`src/rtl/nmi_service_ctrl_if.sv`:
```
// NMI service controller bus.
// Groups the request/handshake inputs and the status outputs of nmi_service_ctrl.
//   slave  : controller side (takes NMI_req/int_ack/reti/lost_clr, drives CPU-facing outputs)
//   master : driving side (upstream edge detector + CPU core)
// ADDR_W and LOST_W must match the parameters of the attached controller.
interface nmi_service_ctrl_if #(
  parameter int unsigned ADDR_W = 16,
  parameter int unsigned LOST_W = 4
);
  logic              NMI_req;
  logic              int_ack;
  logic              reti;
  logic              lost_clr;
  logic              cpu_nmi_req;
  logic [ADDR_W-1:0] int_vector;
  logic              nmi_active;
  logic              nmi_pend;
  logic [LOST_W-1:0] nmi_lost_cnt;
  logic              nmi_timeout;

  modport slave (
    input  NMI_req, int_ack, reti, lost_clr,
    output cpu_nmi_req, int_vector, nmi_active, nmi_pend, nmi_lost_cnt, nmi_timeout
  );

  modport master (
    output NMI_req, int_ack, reti, lost_clr,
    input  cpu_nmi_req, int_vector, nmi_active, nmi_pend, nmi_lost_cnt, nmi_timeout
  );
endinterface

```
`src/rtl/nmi_service_ctrl.sv`:
```
// NMI service controller.
// Latches NMI edge pulses into a one-deep pending slot, presents them to the CPU with a fixed
// vector, runs the accept/return handshake, blocks nesting while a handler runs, counts edges
// lost to slot overflow and flags handlers that overrun a service-time budget.
// Ports:
//   clk   : clock, rising edge
//   rst_n : asynchronous active-low reset
//   bus   : nmi_service_ctrl_if.slave
//           in : NMI_req, int_ack, reti, lost_clr
//           out: cpu_nmi_req, int_vector, nmi_active, nmi_pend, nmi_lost_cnt, nmi_timeout
// All outputs are registered.
module nmi_service_ctrl #(
  parameter int unsigned          ADDR_W      = 16,
  parameter logic [ADDR_W-1:0]    NMI_VECTOR  = 16'h0004,
  parameter int unsigned          LOST_W      = 4,
  parameter int unsigned          TIMEOUT_CYC = 1024
) (
  input  logic                    clk,
  input  logic                    rst_n,
  nmi_service_ctrl_if.slave       bus
);

  localparam int unsigned         TmrW   = $clog2(TIMEOUT_CYC + 1);
  localparam logic [TmrW-1:0]     TmrMax = TmrW'(TIMEOUT_CYC);

  typedef enum logic [0:0] {StIdle, StService} state_e;

  state_e              state_q, state_d;
  logic                pend_q, pend_d;
  logic                req_q, req_d;
  logic [ADDR_W-1:0]   vec_q, vec_d;
  logic                active_q, active_d;
  logic [LOST_W-1:0]   lost_q, lost_d;
  logic [TmrW-1:0]     tmr_q, tmr_d;
  logic                timeout_q, timeout_d;

  logic                accept;
  logic                drop;
  logic [LOST_W-1:0]   lost_base;

  // req_q is only ever high in IDLE with the slot full, so it alone qualifies the ack.
  assign accept = req_q & bus.int_ack;
  // An edge arriving with the slot full is lost unless the slot is vacated this same cycle.
  assign drop   = bus.NMI_req & pend_q & ~accept;

  always_comb begin
    state_d   = state_q;
    pend_d    = pend_q;
    tmr_d     = tmr_q;
    timeout_d = timeout_q;
    lost_base = lost_q;
    lost_d    = lost_q;

    unique case (state_q)
      StIdle:    if (accept) state_d = StService;
      StService: if (bus.reti) state_d = StIdle;
      default:   state_d = StIdle;
    endcase

    // Acceptance empties the slot, but a same-cycle edge refills it.
    if (accept) begin
      pend_d = bus.NMI_req;
    end else if (bus.NMI_req) begin
      pend_d = 1'b1;
    end

    // Clear first, then count the drop, so a simultaneous clear and drop yields 1.
    if (bus.lost_clr) lost_base = '0;
    lost_d = lost_base;
    if (drop && (lost_base != {LOST_W{1'b1}})) lost_d = lost_base + LOST_W'(1);

    if (accept) begin
      tmr_d = '0;
    end else if ((state_q == StService) && (tmr_q != TmrMax)) begin
      tmr_d = tmr_q + TmrW'(1);
    end
    if ((state_q == StService) && (tmr_d == TmrMax)) timeout_d = 1'b1;

    // Outputs are registered from next-state values so they line up with the state.
    req_d    = pend_d & (state_d == StIdle);
    vec_d    = req_d ? NMI_VECTOR : '0;
    active_d = (state_d == StService);
  end

  always_ff @(posedge clk or negedge rst_n) begin
    if (!rst_n) begin
      state_q   <= StIdle;
      pend_q    <= 1'b0;
      req_q     <= 1'b0;
      vec_q     <= '0;
      active_q  <= 1'b0;
      lost_q    <= '0;
      tmr_q     <= '0;
      timeout_q <= 1'b0;
    end else begin
      state_q   <= state_d;
      pend_q    <= pend_d;
      req_q     <= req_d;
      vec_q     <= vec_d;
      active_q  <= active_d;
      lost_q    <= lost_d;
      tmr_q     <= tmr_d;
      timeout_q <= timeout_d;
    end
  end

  assign bus.cpu_nmi_req  = req_q;
  assign bus.int_vector   = vec_q;
  assign bus.nmi_active   = active_q;
  assign bus.nmi_pend     = pend_q;
  assign bus.nmi_lost_cnt = lost_q;
  assign bus.nmi_timeout  = timeout_q;

endmodule

```
`src/flat_wrapper.sv`:
```
// flat-port wrapper written by rule: the top's interface ports become plain ports
module nmi_service_ctrl_flat 
#(
  parameter int unsigned          ADDR_W      = 16,
  parameter logic [ADDR_W-1:0]    NMI_VECTOR  = 16'h0004,
  parameter int unsigned          LOST_W      = 4,
  parameter int unsigned          TIMEOUT_CYC = 1024
)
  (clk, rst_n, bus_NMI_req, bus_int_ack, bus_reti, bus_lost_clr, bus_cpu_nmi_req, bus_int_vector, bus_nmi_active, bus_nmi_pend, bus_nmi_lost_cnt, bus_nmi_timeout);
  nmi_service_ctrl_if #(.ADDR_W(ADDR_W), .LOST_W(LOST_W)) bus_i ();
  input  logic clk;
  input  logic rst_n;
  input wire logic [$bits(bus_i.NMI_req)-1:0] bus_NMI_req;
  input wire logic [$bits(bus_i.int_ack)-1:0] bus_int_ack;
  input wire logic [$bits(bus_i.reti)-1:0] bus_reti;
  input wire logic [$bits(bus_i.lost_clr)-1:0] bus_lost_clr;
  output wire logic [$bits(bus_i.cpu_nmi_req)-1:0] bus_cpu_nmi_req;
  output wire logic [$bits(bus_i.int_vector)-1:0] bus_int_vector;
  output wire logic [$bits(bus_i.nmi_active)-1:0] bus_nmi_active;
  output wire logic [$bits(bus_i.nmi_pend)-1:0] bus_nmi_pend;
  output wire logic [$bits(bus_i.nmi_lost_cnt)-1:0] bus_nmi_lost_cnt;
  output wire logic [$bits(bus_i.nmi_timeout)-1:0] bus_nmi_timeout;
  assign bus_i.NMI_req = bus_NMI_req;
  assign bus_i.int_ack = bus_int_ack;
  assign bus_i.reti = bus_reti;
  assign bus_i.lost_clr = bus_lost_clr;
  assign bus_cpu_nmi_req = bus_i.cpu_nmi_req;
  assign bus_int_vector = bus_i.int_vector;
  assign bus_nmi_active = bus_i.nmi_active;
  assign bus_nmi_pend = bus_i.nmi_pend;
  assign bus_nmi_lost_cnt = bus_i.nmi_lost_cnt;
  assign bus_nmi_timeout = bus_i.nmi_timeout;
  nmi_service_ctrl #(.ADDR_W(ADDR_W), .NMI_VECTOR(NMI_VECTOR), .LOST_W(LOST_W), .TIMEOUT_CYC(TIMEOUT_CYC)) u_core (.clk(clk), .rst_n(rst_n), .bus(bus_i));
endmodule
```
`config.mk`:
```
export PLATFORM = asap7
export DESIGN_NAME = nmi_service_ctrl_flat
export DESIGN_NICKNAME = d
export VERILOG_FILES = /design/src/rtl/nmi_service_ctrl_if.sv /design/src/rtl/nmi_service_ctrl.sv /design/src/flat_wrapper.sv
export SDC_FILE = /design/constraint.sdc
export NUM_CORES = 1
export LEC_CHECK = 0
export ABC_AREA = 1
export CAP_MARGIN = 20
export CORE_MARGIN = 1
export CORE_UTILIZATION = 35
export CORNER = TC
export DETAILED_ROUTE_END_ITERATION = 16
export DONT_BUFFER_PORTS = 1
export SKIP_LAST_GASP = 1
export SLEW_MARGIN = 30
export SYNTH_ARGS = -nofsm -noshare
export SYNTH_HDL_FRONTEND = slang
export SYNTH_SLANG_ARGS = --single-unit
```
`constraint.sdc`:
```
# times in ps, capacitances in fF
create_clock -name clk -period 260 [get_ports clk]
set_input_delay 13 -clock clk [delete_from_list [all_inputs] [get_ports clk]]
set_output_delay 13 -clock clk [all_outputs]
set_load 1 [all_outputs]
```
`asap7_excerpts/config.mk`:
```
# Some lines of asap7/config.mk
# The design's config.mk overrides what is set with ?=.
export DONT_USE_CELLS          = *x1p*_ASAP7* *xp*_ASAP7*
export DONT_USE_CELLS          += SDF* ICG*
export MIN_ROUTING_LAYER       ?= M2
export MIN_CLK_ROUTING_LAYER   ?= M4
export MAX_ROUTING_LAYER       ?= M7
```
`asap7_excerpts/tech.lef`:
```
# Some lines of asap7/lef/asap7_tech_1x_201209.lef
LAYER M2
  TYPE ROUTING ;
  DIRECTION HORIZONTAL ;
  WIDTH 0.018 ;
  PITCH 0.045 0.036 ;
END M2
LAYER M3
  TYPE ROUTING ;
  DIRECTION VERTICAL ;
  PITCH 0.036 ;
  WIDTH 0.018 ;
END M3
LAYER M4
  TYPE ROUTING ;
  DIRECTION HORIZONTAL ;
  PITCH 0.048 ;
  WIDTH 0.024 ;
END M4
LAYER M5
  TYPE ROUTING ;
  DIRECTION VERTICAL ;
  PITCH 0.048 ;
  WIDTH 0.024 ;
END M5
LAYER M6
  TYPE ROUTING ;
  DIRECTION HORIZONTAL ;
  PITCH 0.064 ;
  WIDTH 0.032 ;
END M6
LAYER M7
  TYPE ROUTING ;
  DIRECTION VERTICAL ;
  PITCH 0.064 ;
  WIDTH 0.032 ;
  TYPE ROUTING ;
  DIRECTION VERTICAL ;
END M7
# Some lines of asap7/lef/asap7sc7p5t_28_R_1x_220121a.lef
SITE asap7sc7p5t
  CLASS CORE ;
  SIZE 0.054 BY 0.270 ;
END asap7sc7p5t
```
`asap7_excerpts/setRC.tcl`:
```
# Some lines of asap7/setRC.tcl
# Resistance in kohm and capacitance in fF, per um of wire. Final timing uses extracted values instead.
set_layer_rc -layer M2 -resistance 4.62311E-02 -capacitance 1.84542E-01
set_layer_rc -layer M3 -resistance 3.63251E-02 -capacitance 1.53955E-01
set_layer_rc -layer M4 -resistance 2.03083E-02 -capacitance 1.89434E-01
set_layer_rc -layer M5 -resistance 1.93005E-02 -capacitance 1.71593E-01
set_layer_rc -layer M6 -resistance 1.18619E-02 -capacitance 1.76146E-01
set_layer_rc -layer M7 -resistance 1.25311E-02 -capacitance 1.47030E-01
set_wire_rc -signal -resistance 3.23151E-02 -capacitance 1.73323E-01
set_wire_rc -clock -resistance 5.13971E-02 -capacitance 1.44549E-01
```
`asap7_excerpts/cells.lib`:
```
/* An excerpt, not the whole library; the values are those that the flow read. Cells: for some kinds
   of gate, the type with the most instances after synthesis of the first run. It also covers part
   of the worst setup path after synthesis of the first run. Some of that path's arcs have their
   delay table, with only the index points near the path's slews and loads. Where several tables fit
   an arc's edges, the slowest sets its delay; tables that set no delay on this path are left out.
   Units and nominal conditions, the same in each file, are given once. Everything else is left out.
   */
/* asap7/lib/NLDM/asap7sc7p5t_INVBUF_RVT_TT_nldm_220122.lib.gz */
library (asap7sc7p5t_INVBUF_RVT_TT_nldm_211120) {
  delay_model : table_lookup;
  capacitive_load_unit (1,ff);
  leakage_power_unit : "1pW";
  time_unit : "1ps";
  voltage_unit : "1V";
  input_threshold_pct_fall : 50;
  input_threshold_pct_rise : 50;
  nom_temperature : 25;
  nom_voltage : 0.7;
  output_threshold_pct_fall : 50;
  output_threshold_pct_rise : 50;
  slew_lower_threshold_pct_fall : 10;
  slew_lower_threshold_pct_rise : 10;
  slew_upper_threshold_pct_fall : 90;
  slew_upper_threshold_pct_rise : 90;
  operating_conditions (PVT_0P7V_25C) {
    process : 1;
    temperature : 25;
    voltage : 0.7;
  }
  cell (BUFx2_ASAP7_75t_R) {
    area : 0.0729;
    leakage_power () {
      value : 136.426;
    }
    pin (Y) {
      direction : output;
      function : "A";
      max_capacitance : 92.16;
    }
    pin (A) {
      direction : input;
      capacitance : 0.534279;
    }
  }
  cell (INVx1_ASAP7_75t_R) {
    area : 0.04374;
    leakage_power () {
      value : 51.1588;
    }
    pin (Y) {
      direction : output;
      function : "!A";
      max_capacitance : 46.08;
    }
    pin (A) {
      direction : input;
      capacitance : 0.619928;
    }
  }
}
/* asap7/lib/NLDM/asap7sc7p5t_OA_RVT_TT_nldm_211120.lib.gz */
library (asap7sc7p5t_OA_RVT_TT_nldm_211120) {
  lu_table_template (delay_template_7x7_x1) {
    variable_1 : input_net_transition;
    variable_2 : total_output_net_capacitance;
  }
  cell (OAI21x1_ASAP7_75t_R) {
    area : 0.11664;
    pin (Y) {
      direction : output;
      function : "(!A1 * !A2) + (!B)";
      max_capacitance : 46.08;
      timing () {
        related_pin : "A2";
        timing_sense : negative_unate;
        timing_type : combinational;
        cell_rise (delay_template_7x7_x1) {
          index_1 ("10, 20");
          index_2 ("0.72, 1.44, 2.88");
          values ( \
            "11.6909, 14.5349, 20.1832", \
            "14.1583, 17.2087, 22.8561" \
          );
        }
      }
    }
    pin (A1) {
      direction : input;
      capacitance : 1.1124;
    }
    pin (A2) {
      direction : input;
      capacitance : 0.952497;
    }
    pin (B) {
      direction : input;
      capacitance : 1.25069;
    }
  }
}
/* asap7/lib/NLDM/asap7sc7p5t_SEQ_RVT_TT_nldm_220123.lib */
library (asap7sc7p5t_SEQ_RVT_TT_nldm_220123) {
  lu_table_template (delay_template_7x7) {
    variable_1 : input_net_transition;
    variable_2 : total_output_net_capacitance;
  }
  cell (DFFASRHQNx1_ASAP7_75t_R) {
    area : 0.37908;
    leakage_power () {
      value : 288.555;
    }
    pin (QN) {
      direction : output;
      function : "IQN";
      max_capacitance : 46.08;
      timing () {
        related_pin : "CLK";
        timing_sense : non_unate;
        timing_type : rising_edge;
        cell_rise (delay_template_7x7) {
          index_1 ("5, 10");
          index_2 ("5.76, 11.52");
          values ( \
            "79.1087, 103.387", \
            "80.8384, 105.117" \
          );
        }
      }
    }
    pin (CLK) {
      direction : input;
      capacitance : 0.462899;
    }
    pin (D) {
      direction : input;
      capacitance : 0.561679;
    }
    pin (RESETN) {
      direction : input;
      capacitance : 0.73979;
    }
    pin (SETN) {
      direction : input;
      capacitance : 1.07945;
    }
    ff (IQN,IQNN) {
      clear : "!SETN";
      clocked_on : "CLK";
      next_state : "!D";
      preset : "!RESETN";
    }
  }
}
/* asap7/lib/NLDM/asap7sc7p5t_SIMPLE_RVT_TT_nldm_211120.lib.gz */
library (asap7sc7p5t_SIMPLE_RVT_TT_nldm_211120) {
  lu_table_template (delay_template_7x7_x1) {
    variable_1 : input_net_transition;
    variable_2 : total_output_net_capacitance;
  }
  cell (NAND2x1_ASAP7_75t_R) {
    area : 0.08748;
    pin (Y) {
      direction : output;
      function : "(!A) + (!B)";
      max_capacitance : 46.08;
      timing () {
        related_pin : "B";
        timing_sense : negative_unate;
        timing_type : combinational;
        cell_fall (delay_template_7x7_x1) {
          index_1 ("10, 20, 40");
          index_2 ("0.72, 1.44");
          values ( \
            "8.14373, 10.2745", \
            "10.2158, 13.1088", \
            "12.9037, 16.8992" \
          );
        }
      }
    }
    pin (A) {
      direction : input;
      capacitance : 0.990183;
    }
    pin (B) {
      direction : input;
      capacitance : 0.990331;
    }
  }
  cell (NOR2x1_ASAP7_75t_R) {
    area : 0.08748;
    pin (Y) {
      direction : output;
      function : "(!A * !B)";
      max_capacitance : 46.08;
      timing () {
        related_pin : "A";
        timing_sense : negative_unate;
        timing_type : combinational;
        cell_rise (delay_template_7x7_x1) {
          index_1 ("10, 20");
          index_2 ("0.72, 1.44, 2.88");
          values ( \
            "11.0345, 13.9278, 19.6124", \
            "13.4771, 16.6966, 22.4117" \
          );
        }
      }
    }
    pin (A) {
      direction : input;
      capacitance : 1.00136;
    }
    pin (B) {
      direction : input;
      capacitance : 1.01718;
    }
  }
  cell (XOR2x2_ASAP7_75t_R) {
    area : 0.16038;
    pin (Y) {
      direction : output;
      function : "(A * !B) + (!A * B)";
      max_capacitance : 92.16;
      timing () {
        related_pin : "A";
        timing_sense : negative_unate;
        timing_type : combinational;
        when : "B";
        cell_rise (delay_template_7x7_x1) {
          index_1 ("5, 10, 20, 40");
          index_2 ("1.44, 2.88");
          values ( \
            "32.1664, 35.9781", \
            "33.7981, 37.603", \
            "37.0541, 40.8184", \
            "42.2355, 46.0374" \
          );
        }
      }
    }
    pin (A) {
      direction : input;
      capacitance : 0.920837;
    }
    pin (B) {
      direction : input;
      capacitance : 0.972031;
    }
  }
}
```
== Word-level counts from Yosys, hierarchy flattened ==
Index checks and enable logic that the tools add are counted.
Operators by class
  add/subtract/negate cells: 2
  eq/ne operators: 3
  mux-type cells: 10
  bitwise operators: 7
  reductions and logical operators: 3
Operators with widths (count)
  $mux 11: 2
  $add 11x1->11 const B: 1
  $eq 11x11->1 const B: 1
  $ne 11x11->1 const B: 1
  $mux 4: 2
  $add 4x1->4 const B: 1
  $and 1x1->1: 4
  $mux 1: 4
  $ne 4x4->1 const B: 1
  $logic_and 1x1->1: 3
  $mux 3: 1
  $not 1->1: 3
  $pmux 1 s2: 1
Storage, ports and cells
  register bits: 35
  input port bits: 6
  output and inout bits: 24
  logic and storage cells: 32

== Depth between registers and ports, before layout ==
Gate-level depths: netlist of the first run.
  word-level depth: 6
  depth in mapped cells: 10
  depth with buffers taken out: 10

== Least setup slack after synthesis of the first run ==
No wires, ideal clock.
  path type: register -> register
  from: reg u_core.state_q
  to: reg u_core.timeout_q (netlist: u_core.bus.nmi_timeout)
  library setup time: 23.3 ps
  arrival time: 253.2 ps
  required time: 236.7 ps
  setup slack: -16.6 ps
  cell stages (with the launch flop): 9
  buffers on the path: 0
  clock period less this slack: 276.6 ps
  path through: DFFASRHQNx1 > NOR3x2 > NAND2x2 > NOR2x2 > XOR2x2 > NOR2x2 > NOR2x1 > NAND2x1 > OAI21x1
Between the ends
  cells in the longest elaborated chain, start to end: 5
Ends and longest elaborated chain
  start, declared: RTL line nmi_service_ctrl.sv:28  | state_e state_q, state_d;
  start signal, assigned: RTL line nmi_service_ctrl.sv:87  | state_q <= StIdle;
  start signal, assigned: RTL line nmi_service_ctrl.sv:96  | state_q <= state_d;
  $logic_and 1x1->1: RTL line nmi_service_ctrl.sv:74  | end else if ((state_q == StService) && (tmr_q != TmrMax)) begin
  $mux 11: RTL line nmi_service_ctrl.sv:74
  $mux 11: RTL line nmi_service_ctrl.sv:72  | if (accept) begin
  via u_core.tmr_d[9]: RTL line nmi_service_ctrl.sv:34  | logic [TmrW-1:0] tmr_q, tmr_d;
  $eq 11x11->1: RTL line nmi_service_ctrl.sv:77  | if ((state_q == StService) && (tmr_d == TmrMax)) timeout_d = 1'b1;
  $logic_and 1x1->1: RTL line nmi_service_ctrl.sv:77
  end signal, assigned: RTL line nmi_service_ctrl.sv:103  | timeout_q <= timeout_d;
  end, declared: RTL line nmi_service_ctrl.sv:35  | logic timeout_q, timeout_d;
The timed path passes the listed nets, and every way through them passes these cells.
A chain may end at the register's enable or synchronous reset.

== Final worst setup path of the first run ==
  from: reg u_core.tmr_q[1]
  to: reg u_core.timeout_q (netlist: u_core.bus.nmi_timeout)
Between the ends
  cells in the longest elaborated chain, start to end: 6
  elaborated cells between the ends (all ways): 7
  those cells by class: 1 x add/sub; 2 x eq/ne; 2 x mux; 2 x reduce/logical
Ends and longest elaborated chain
  start, declared: RTL line nmi_service_ctrl.sv:34
  start signal, assigned: RTL line nmi_service_ctrl.sv:102  | tmr_q <= tmr_d;
  branches (longest 2 deep; another with $add 11x1->11)
  $mux 11 *: RTL line nmi_service_ctrl.sv:74
  $mux 11 *: RTL line nmi_service_ctrl.sv:72
  via u_core.tmr_d[5]: RTL line nmi_service_ctrl.sv:34
  $eq 11x11->1 *: RTL line nmi_service_ctrl.sv:77
  $logic_and 1x1->1 *: RTL line nmi_service_ctrl.sv:77
Mark *: on every way through the listed nets, which the timed path passes.

== Use of the excerpt's cells after synthesis of the first run ==
Instances and area
  DFFASRHQNx1: count 19, area 7.203 µm²
  INVx1: count 19, area 0.831 µm²
  BUFx2: count 16, area 1.166 µm²
  NAND2x1: count 10, area 0.875 µm²
  NOR2x1: count 10, area 0.875 µm²
  OAI21x1: count 8, area 0.933 µm²
  XOR2x2: count 2, area 0.321 µm²
  types not in the excerpt (23): count 57, area 7.086 µm²
  all cells: count 141, area 19.289 µm²

== Cell delays on the worst setup path before layout of the first run ==
No wires, ideal clock.
Start of the path
  path type: register -> register
  launch clock arrival: 0.0 ps
Arc by arc
  DFFASRHQNx1: pins CLK to QN, edge in and out rise to rise, slew at the input 0.0 ps, load capacitance 7.77 fF, cell delay 85.8 ps, arrival at the output 85.8 ps
  NOR3x2: pins A to Y, edge in and out rise to fall, slew at the input 79.7 ps, load capacitance 6.67 fF, cell delay 39.0 ps, arrival at the output 124.8 ps
  NAND2x2: pins A to Y, edge in and out fall to rise, slew at the input 42.1 ps, load capacitance 4.26 fF, cell delay 29.1 ps, arrival at the output 153.9 ps
  NOR2x2: pins B to Y, edge in and out rise to fall, slew at the input 32.3 ps, load capacitance 2.21 fF, cell delay 16.1 ps, arrival at the output 170.0 ps
  XOR2x2: pins A to Y, edge in and out fall to rise, slew at the input 17.4 ps, load capacitance 2.05 fF, cell delay 37.8 ps, arrival at the output 207.8 ps
  NOR2x2: pins B to Y, edge in and out rise to fall, slew at the input 15.8 ps, load capacitance 1.56 fF, cell delay 10.9 ps, arrival at the output 218.8 ps
  NOR2x1: pins A to Y, edge in and out fall to rise, slew at the input 14.4 ps, load capacitance 0.99 fF, cell delay 13.2 ps, arrival at the output 232.0 ps
  NAND2x1: pins B to Y, edge in and out rise to fall, slew at the input 14.4 ps, load capacitance 0.95 fF, cell delay 9.8 ps, arrival at the output 241.9 ps
  OAI21x1: pins A2 to Y, edge in and out fall to rise, slew at the input 11.2 ps, load capacitance 0.56 fF, cell delay 11.4 ps, arrival at the output 253.2 ps
At the end point
  arrival time: 253.2 ps
  required time: 236.7 ps
  setup slack: -16.6 ps

==> run metrics, run 1 <==
Main synth FF type=DFFASRHQNx1; largest net degree at the start of global routing=20; die width=roughly 9.4 um; CP max-delay cell=DFFASRHQNx1; R2R Path Start=u_core.tmr_q[1]; Worst setup SP type=flip-flop; final instance area=between 20 and 25 sq um; Crit. End Element=flip-flop; largest area contributor in the netlist=DFFASRHQNx1; max cap viols=0; H-tree depth=1; clock network power share=0.150; GPL Wtd Cong=0.511; Skew-Pair Late Insertion Delay=~49 ps; Stages on worst setup path=9; placed instance area=22.4 sq um; die area=between 80 and 90 sq um; WP data arrival=between 200 and 300 ps; M4 routed WL=~35 um; CTS tree=built; post-synthesis cell area=between 15 and 20 sq um; min cycle time layout=259 ps; compound-gate portion of the synthesized area=0.149; Seq cells post-synth=19; DRC violations left=0; slew margin rel.=0.730; DPL Wire Length=269 um; post-synthesis sequential area ratio=0.373; Peak supply drop=0.00235 V; Antenna Nets Post-Route=0; # diodes=0; length in cells of the worst reg-to-reg path=9; unrepaired setup endpoints after global routing=true; status=finished clean; layout overhead on the synthesized area=26.2%; final setup vio count=0; CP max FO=4; grt M3 use=0.102; core area=roughly 54 sq um; Flop pwr share=0.324; Mean Syn Cell Area=0.137 sq um; Fin Hold WS=around 1.1 ps; Synthesis Warnings=1; fmax=roughly 3900 MHz; nets@finish=between 200 and 250; main combinational cell family by area after synthesis=simple AND/OR/NAND/NOR gates; drt wl/cell=1.33 um; TritonRoute pass-1 iters=3; Die Ht=9.42 um; GRT Resource Usage Total=0.0504; post-synthesis xor/xnor area fraction=0.0257; DR WL M3=~160 um; num rows=27; clk slew on worst S/H paths=~39 ps; crit share post-route=0.995; Worst Path Buf+Inv=1; adder-cell share of the synthesized area=0; GR M4 Demand/Resource=0.0270; internal power=0.159 mW; Static Leak=18.8 nW; CP peak stage delay=86 ps; CTS Sinks=19; worst slew pin tran=86.3 ps; IO Port Bufs=0; Yosys top cell area share=0.373; vias in the first global route=1256; Critical Path RT=295 ps; pwr/cell area=12000 nW/um^2; share of flip-flops with an asynchronous set or reset=1.00; Global Route M2 Usage=0.103; Switch Pwr=0.134 mW; Detailed Route WL=331 um; # fillers=283; global-route wire length before repair=around 560 um; global route total overflow=0; GR peak layer=M2; root buffer cell=BUFx2; simple-gate portion of the synthesized area=0.309; worst min-delay path class=input port to async pin; via count=1242; vias per cell=4.99; Syn Inst Count=141; final max-slew violation count=0; CTS Buffer Depth=2; Starting DRT DRC Count=18; Boundary Pins=30; CTS Buf Count=3; Hold Vio Cnt, Final=0; Yosys cell types=30; Starting Density=0.360; CP top delay family=simple AND/OR/NAND/NOR gates; switch share=0.456; CP startpoint=u_core.tmr_q[1]; Worst Skew=about 5.7 ps; CP Cell Sequence=NOR3x2 -> BUFx6f -> AOI21x1 -> NOR2x1 -> AOI21x1 -> NAND2x1 -> NOR2x1 -> NAND2x1 -> OAI21x1; layout cell share with drive strength beyond 1=0.349; WL M2=around 130 um; critical path class=flip-flop to flip-flop; synth top area cells=DFFASRHQNx1, AOI21x1, BUFx2; combinational power share=0.526
-- metrics by stage --
step | worst slack (ps) | total power [mW] | setup TNS, ps | utilization | std cells
after floorplan | -16.6 | 0.223 | -16.6 | - | 173
after global placement | -0.795 | 0.237 | -0.795 | 0.419 | 226
after detailed placement | -1.99 | 0.239 | -1.99 | 0.419 | 226
after CTS | 0.764 | 0.294 | 0 | 0.446 | 245
after global routing | -7.41 | 0.305 | -7.41 | 0.455 | 249
final | 1.42 | 0.293 | 0 | 0.455 | 249
-- layout by cell type (no fill, tap or decap), types with 3 or more instances in the layout --
cell type     n
NOR2x2        5
OAI21x1       8
AND2x2        5
DFFASRHQNx1  19
AOI21x1      11
NAND2x2       3
TIELOx1      15
NAND2x1      10
AO21x1        3
BUFx3        17
TIEHIx1      19
INVx1        19
NOR2x1       10
BUFx2        17
NAND3x1       7
BUFx6f        5
OR2x2         3
-- worst min-delay path, stage by stage --
cell and delay [ps]:
BUFx2 14, BUFx2 17, BUFx2 46
-- kinds of logic (layout without fill, tap and decap cells) --
group                     Yosys count  after routing
and+or+nand+nor                    51             51
buffers and inverters              41             63
AOI/OAI and AO/OA                  25             25
DFF                                19             19
xor gates and xnor gates            3              3
other                               2             34
-- power by group through the flow --
stage / clock (mW) / sequential [mW] / combinational, mW
floorplan: 0 / 0.0991 / 0.124
global placement: 0 / 0.0988 / 0.139
detailed placement: 0 / 0.0991 / 0.140
CTS: 0.0450 / 0.0954 / 0.154
global route: 0.0473 / 0.0958 / 0.162
finish: 0.0440 / 0.0950 / 0.154
-- cell usage after synthesis (all sizes together) (3+ instances only) --
| library cell | n |
|---|---|
| INV | 23 |
| DFFASRHQN | 19 |
| BUF | 18 |
| NOR2 | 15 |
| NAND2 | 13 |
| AOI21 | 11 |
| OAI21 | 8 |
| NAND3 | 7 |
| AND2 | 6 |
| AND3 | 4 |
| AO21 | 3 |
| OR2 | 3 |
| XOR2 | 3 |
-- per-layer routing --
layer	vias up	share of wire
M7	-	0
M6	0	0
M5	0	0.024
M4	13	0.11
M3	59	0.49
M2	678	0.38
M1	492	-
-- repair_timing --
action,CTS,global route
hold buffers,14,0
endpoints found under the setup margin,1,1
setup buffers,1,4
pin swaps,1,4
endpoints found under the hold margin,30,0
gates cloned,0,0
gates resized for setup,1,1
-- sequential cells by signal (all words and copies together), names as in the netlist --
name / flops
u_core.state_q: 1
u_core.tmr_q: 11
u_core.bus.nmi_lost_cnt: 4
u_core.bus.nmi_timeout: 1
u_core.bus.nmi_pend: 1
u_core.bus.int_vector: 1
-- path summary, 6_finish.rpt --
kind                                                   end  slack (ps)
worst max-delay path                u_core.bus.nmi_timeout           1
worst min-delay path                   u_core.bus.nmi_pend           1
worst max register to register      u_core.bus.nmi_timeout           1
worst min register to register      u_core.bus.nmi_timeout          54
max in group asynchronous                  u_core.tmr_q[9]         232
min in group clk                u_core.bus.nmi_lost_cnt[1]           8
-- layout make-up --
class | instances | area [sq um] | share of cell area
multi-input combinational | 79 | 9.33 | 0.383
sequential | 19 | 7.20 | 0.296
timing repair buffer | 36 | 3.24 | 0.133
tap | 54 | 1.57 | 0.0647
tie | 34 | 1.49 | 0.0611
inverter | 23 | 1.21 | 0.0497
clock buffer | 3 | 0.219 | 0.00898
clock inverter | 1 | 0.0875 | 0.00359
No activity file was read; power rests on OpenSTA's default activity.
==> run 2, diff against run 1 <==
Settings changed: CORE_MARGIN 1 to unset, CORE_UTILIZATION 35 to 25.
==> run metrics, run 2 (same netlist as run 1, synthesis figures left out) <==
Antenna Nets Post-Route=0 (unchanged); crit share post-route=0.987 (-0.00754); nets@finish=202 (unchanged); Largest Register=u_core.tmr_q; pwr/cell area=12600 nW/um^2 (+4.6%); status=finished clean; final max-slew violation count=0 (unchanged); CTS Buf Count=3 (unchanged); IO Port Bufs=0 (unchanged); global-route wire length before repair=547 um (-1.6%); final instance area=24.7 sq um (+1.3%); Largest register FFs=11 (unchanged); fmax=3900 MHz (+0.76%); Flop pwr share=0.302 (-0.022); CP max FO=5 (+1); combinational power share=0.515 (-0.011); post-route setup TNS=0 ps (unchanged); core area=75.6 sq um (+41%); Peak supply drop=0.00204 V (-13%); Switch Pwr=0.134 mW (+0.23%); clock network power share=0.183 (+0.033); layout overhead on the synthesized area=27.8%; placed instance area=22.9 sq um (+2.1%); Hold Vio Cnt, Final=0 (unchanged); die area=116 sq um (+31%); DPL Wire Length=262 um (-2.7%); internal power=0.176 mW (+11%); unrepaired setup endpoints after global routing=true; die width=10.8 um (+14%); # fillers=379 (+34%); H-tree depth=1 (unchanged); drt wl/cell=1.30 um (-2.1%); TritonRoute pass-1 iters=2 (-1); switch share=0.432 (-0.0244); final setup vio count=0 (unchanged); max cap viols=0 (unchanged); CTS tree=built; Worst Skew=4.16 ps (-1.52 ps); layout cell share with drive strength beyond 1=0.349 (unchanged); post_cts resized=0 (-1); CTS Buffer Depth=2 (unchanged); Boundary Pins=30 (unchanged); critical path class=flip-flop to flip-flop; Starting Density=0.255 (-0.105); Detailed Route WL=337 um (+1.8%); GPL Wtd Cong=0.524 (+2.5%); min cycle time layout=257 ps (-1.96 ps); num rows=32 (+19%); worst min-delay path class=input port to async pin; worst slew pin tran=85.0 ps (-1.26 ps); # diodes=0 (unchanged); vias in the first global route=1240 (-1.3%); Worst setup SP type=flip-flop; GRT Resource Usage Total=0.0376 (-0.0128); Crit. End Element=flip-flop; CTS Sinks=19 (unchanged); clk slew on worst S/H paths=36 ps (-3 ps); commonest non-fill, non-tap cell in the layout=BUFx3; WP data arrival=287 ps (-6 ps); slew margin rel.=0.734 (+0.00393); root buffer cell=BUFx2; Starting DRT DRC Count=23 (+5); Die Ht=10.8 um (+14%); largest net degree at the start of global routing=20 (unchanged); DRC violations left=0 (unchanged); global route total overflow=0 (unchanged); Critical Path RT=291 ps (-4 ps); vias per cell=4.75 (-4.9%); Static Leak=18.6 nW (-0.92%); most frequent cells in the layout=BUFx3, INVx1, DFFASRHQNx1, TIEHIx1, BUFx2; Skew-Pair Late Insertion Delay=47 ps (-2 ps); via count=1229 (-1.0%)
==> run 2: routing by layer <==
layer | wire (um) | global-route usage | up-vias | part of all wire
M7 | 0 | 0 | - | 0
M4 | 23 | 0.0121 | 25 | 0.068
M6 | 0 | 0 | 0 | 0
M3 | 164 | 0.0769 | 51 | 0.49
M2 | 125 | 0.0759 | 662 | 0.37
M5 | 24 | 0.0185 | 0 | 0.071
M1 | - | - | 491 | -
==> run 2: metrics by stage <==
step / hold WS [ps] / std cells / util / setup slack (ps) / power [mW]
2_1_floorplan: -8.16 / 173 / - / -16.6 / 0.223
3_3_place_gp: -7.54 / 238 / 0.303 / 4.92 / 0.242
3_5_place_dp: -7.57 / 238 / 0.303 / 3.71 / 0.242
4_1_cts: 4.32 / 255 / 0.321 / 1.48 / 0.307
5_1_grt: 4.28 / 259 / 0.326 / -8.31 / 0.323
6_report: 3.38 / 259 / 0.326 / 3.38 / 0.311
==> run 2: path summary, 6_finish.rpt <==
check / start / end / slack (ps) / depth (start not counted)
max in group asynchronous: rst_n / u_core.tmr_q[5] / 232 / 3
min in group clk: bus_lost_clr / u_core.bus.nmi_lost_cnt[1] / 11 / 5
worst min-delay path: rst_n / u_core.bus.nmi_pend / 3 / 3
worst max register to register: u_core.tmr_q[0] / u_core.bus.nmi_timeout / 3 / 8
worst max-delay path: u_core.tmr_q[0] / u_core.bus.nmi_timeout / 3 / 8
worst min register to register: u_core.bus.nmi_timeout / u_core.bus.nmi_timeout / 55 / 1
==> run 2: power groups by stage <==
stage	clock, mW	combinational, mW	sequential (mW)
after floorplan	0	0.124	0.0991
after global placement	0	0.144	0.0983
after detailed placement	0	0.144	0.0983
after CTS	0.0575	0.153	0.0961
after global routing	0.0592	0.169	0.0949
final	0.0568	0.160	0.0938
==> run 2: critical path, cell delays in order, from the launching register on <==
cell,delay (ps)
DFFASRHQNx1,88
NOR2x2,22
NAND2x2,27
NOR2x2,21
NAND3x1,22
AOI21x1,17
NOR2x1,16
NAND3x1,12
OAI21x1,13
==> run 2: layout make-up <==
cell class                 instances  area [sq um]  share of cell area
clock buffer                       4         0.423              0.0171
tap                               64          1.87              0.0757
timing repair buffer              36          3.13               0.127
multi-input combinational         79          9.33               0.378
inverter                          23          1.21              0.0491
tie                               34          1.49              0.0603
sequential                        19          7.20               0.292
==> run 2: timing repair <==
item                       4_1_cts  5_1_grt
hold buffers                    13        0
setup endpoints to repair        1        1
setup buffers                    0        4
cloned                           0        0
hold endpoints to repair        28        0
pin swaps                        1        1
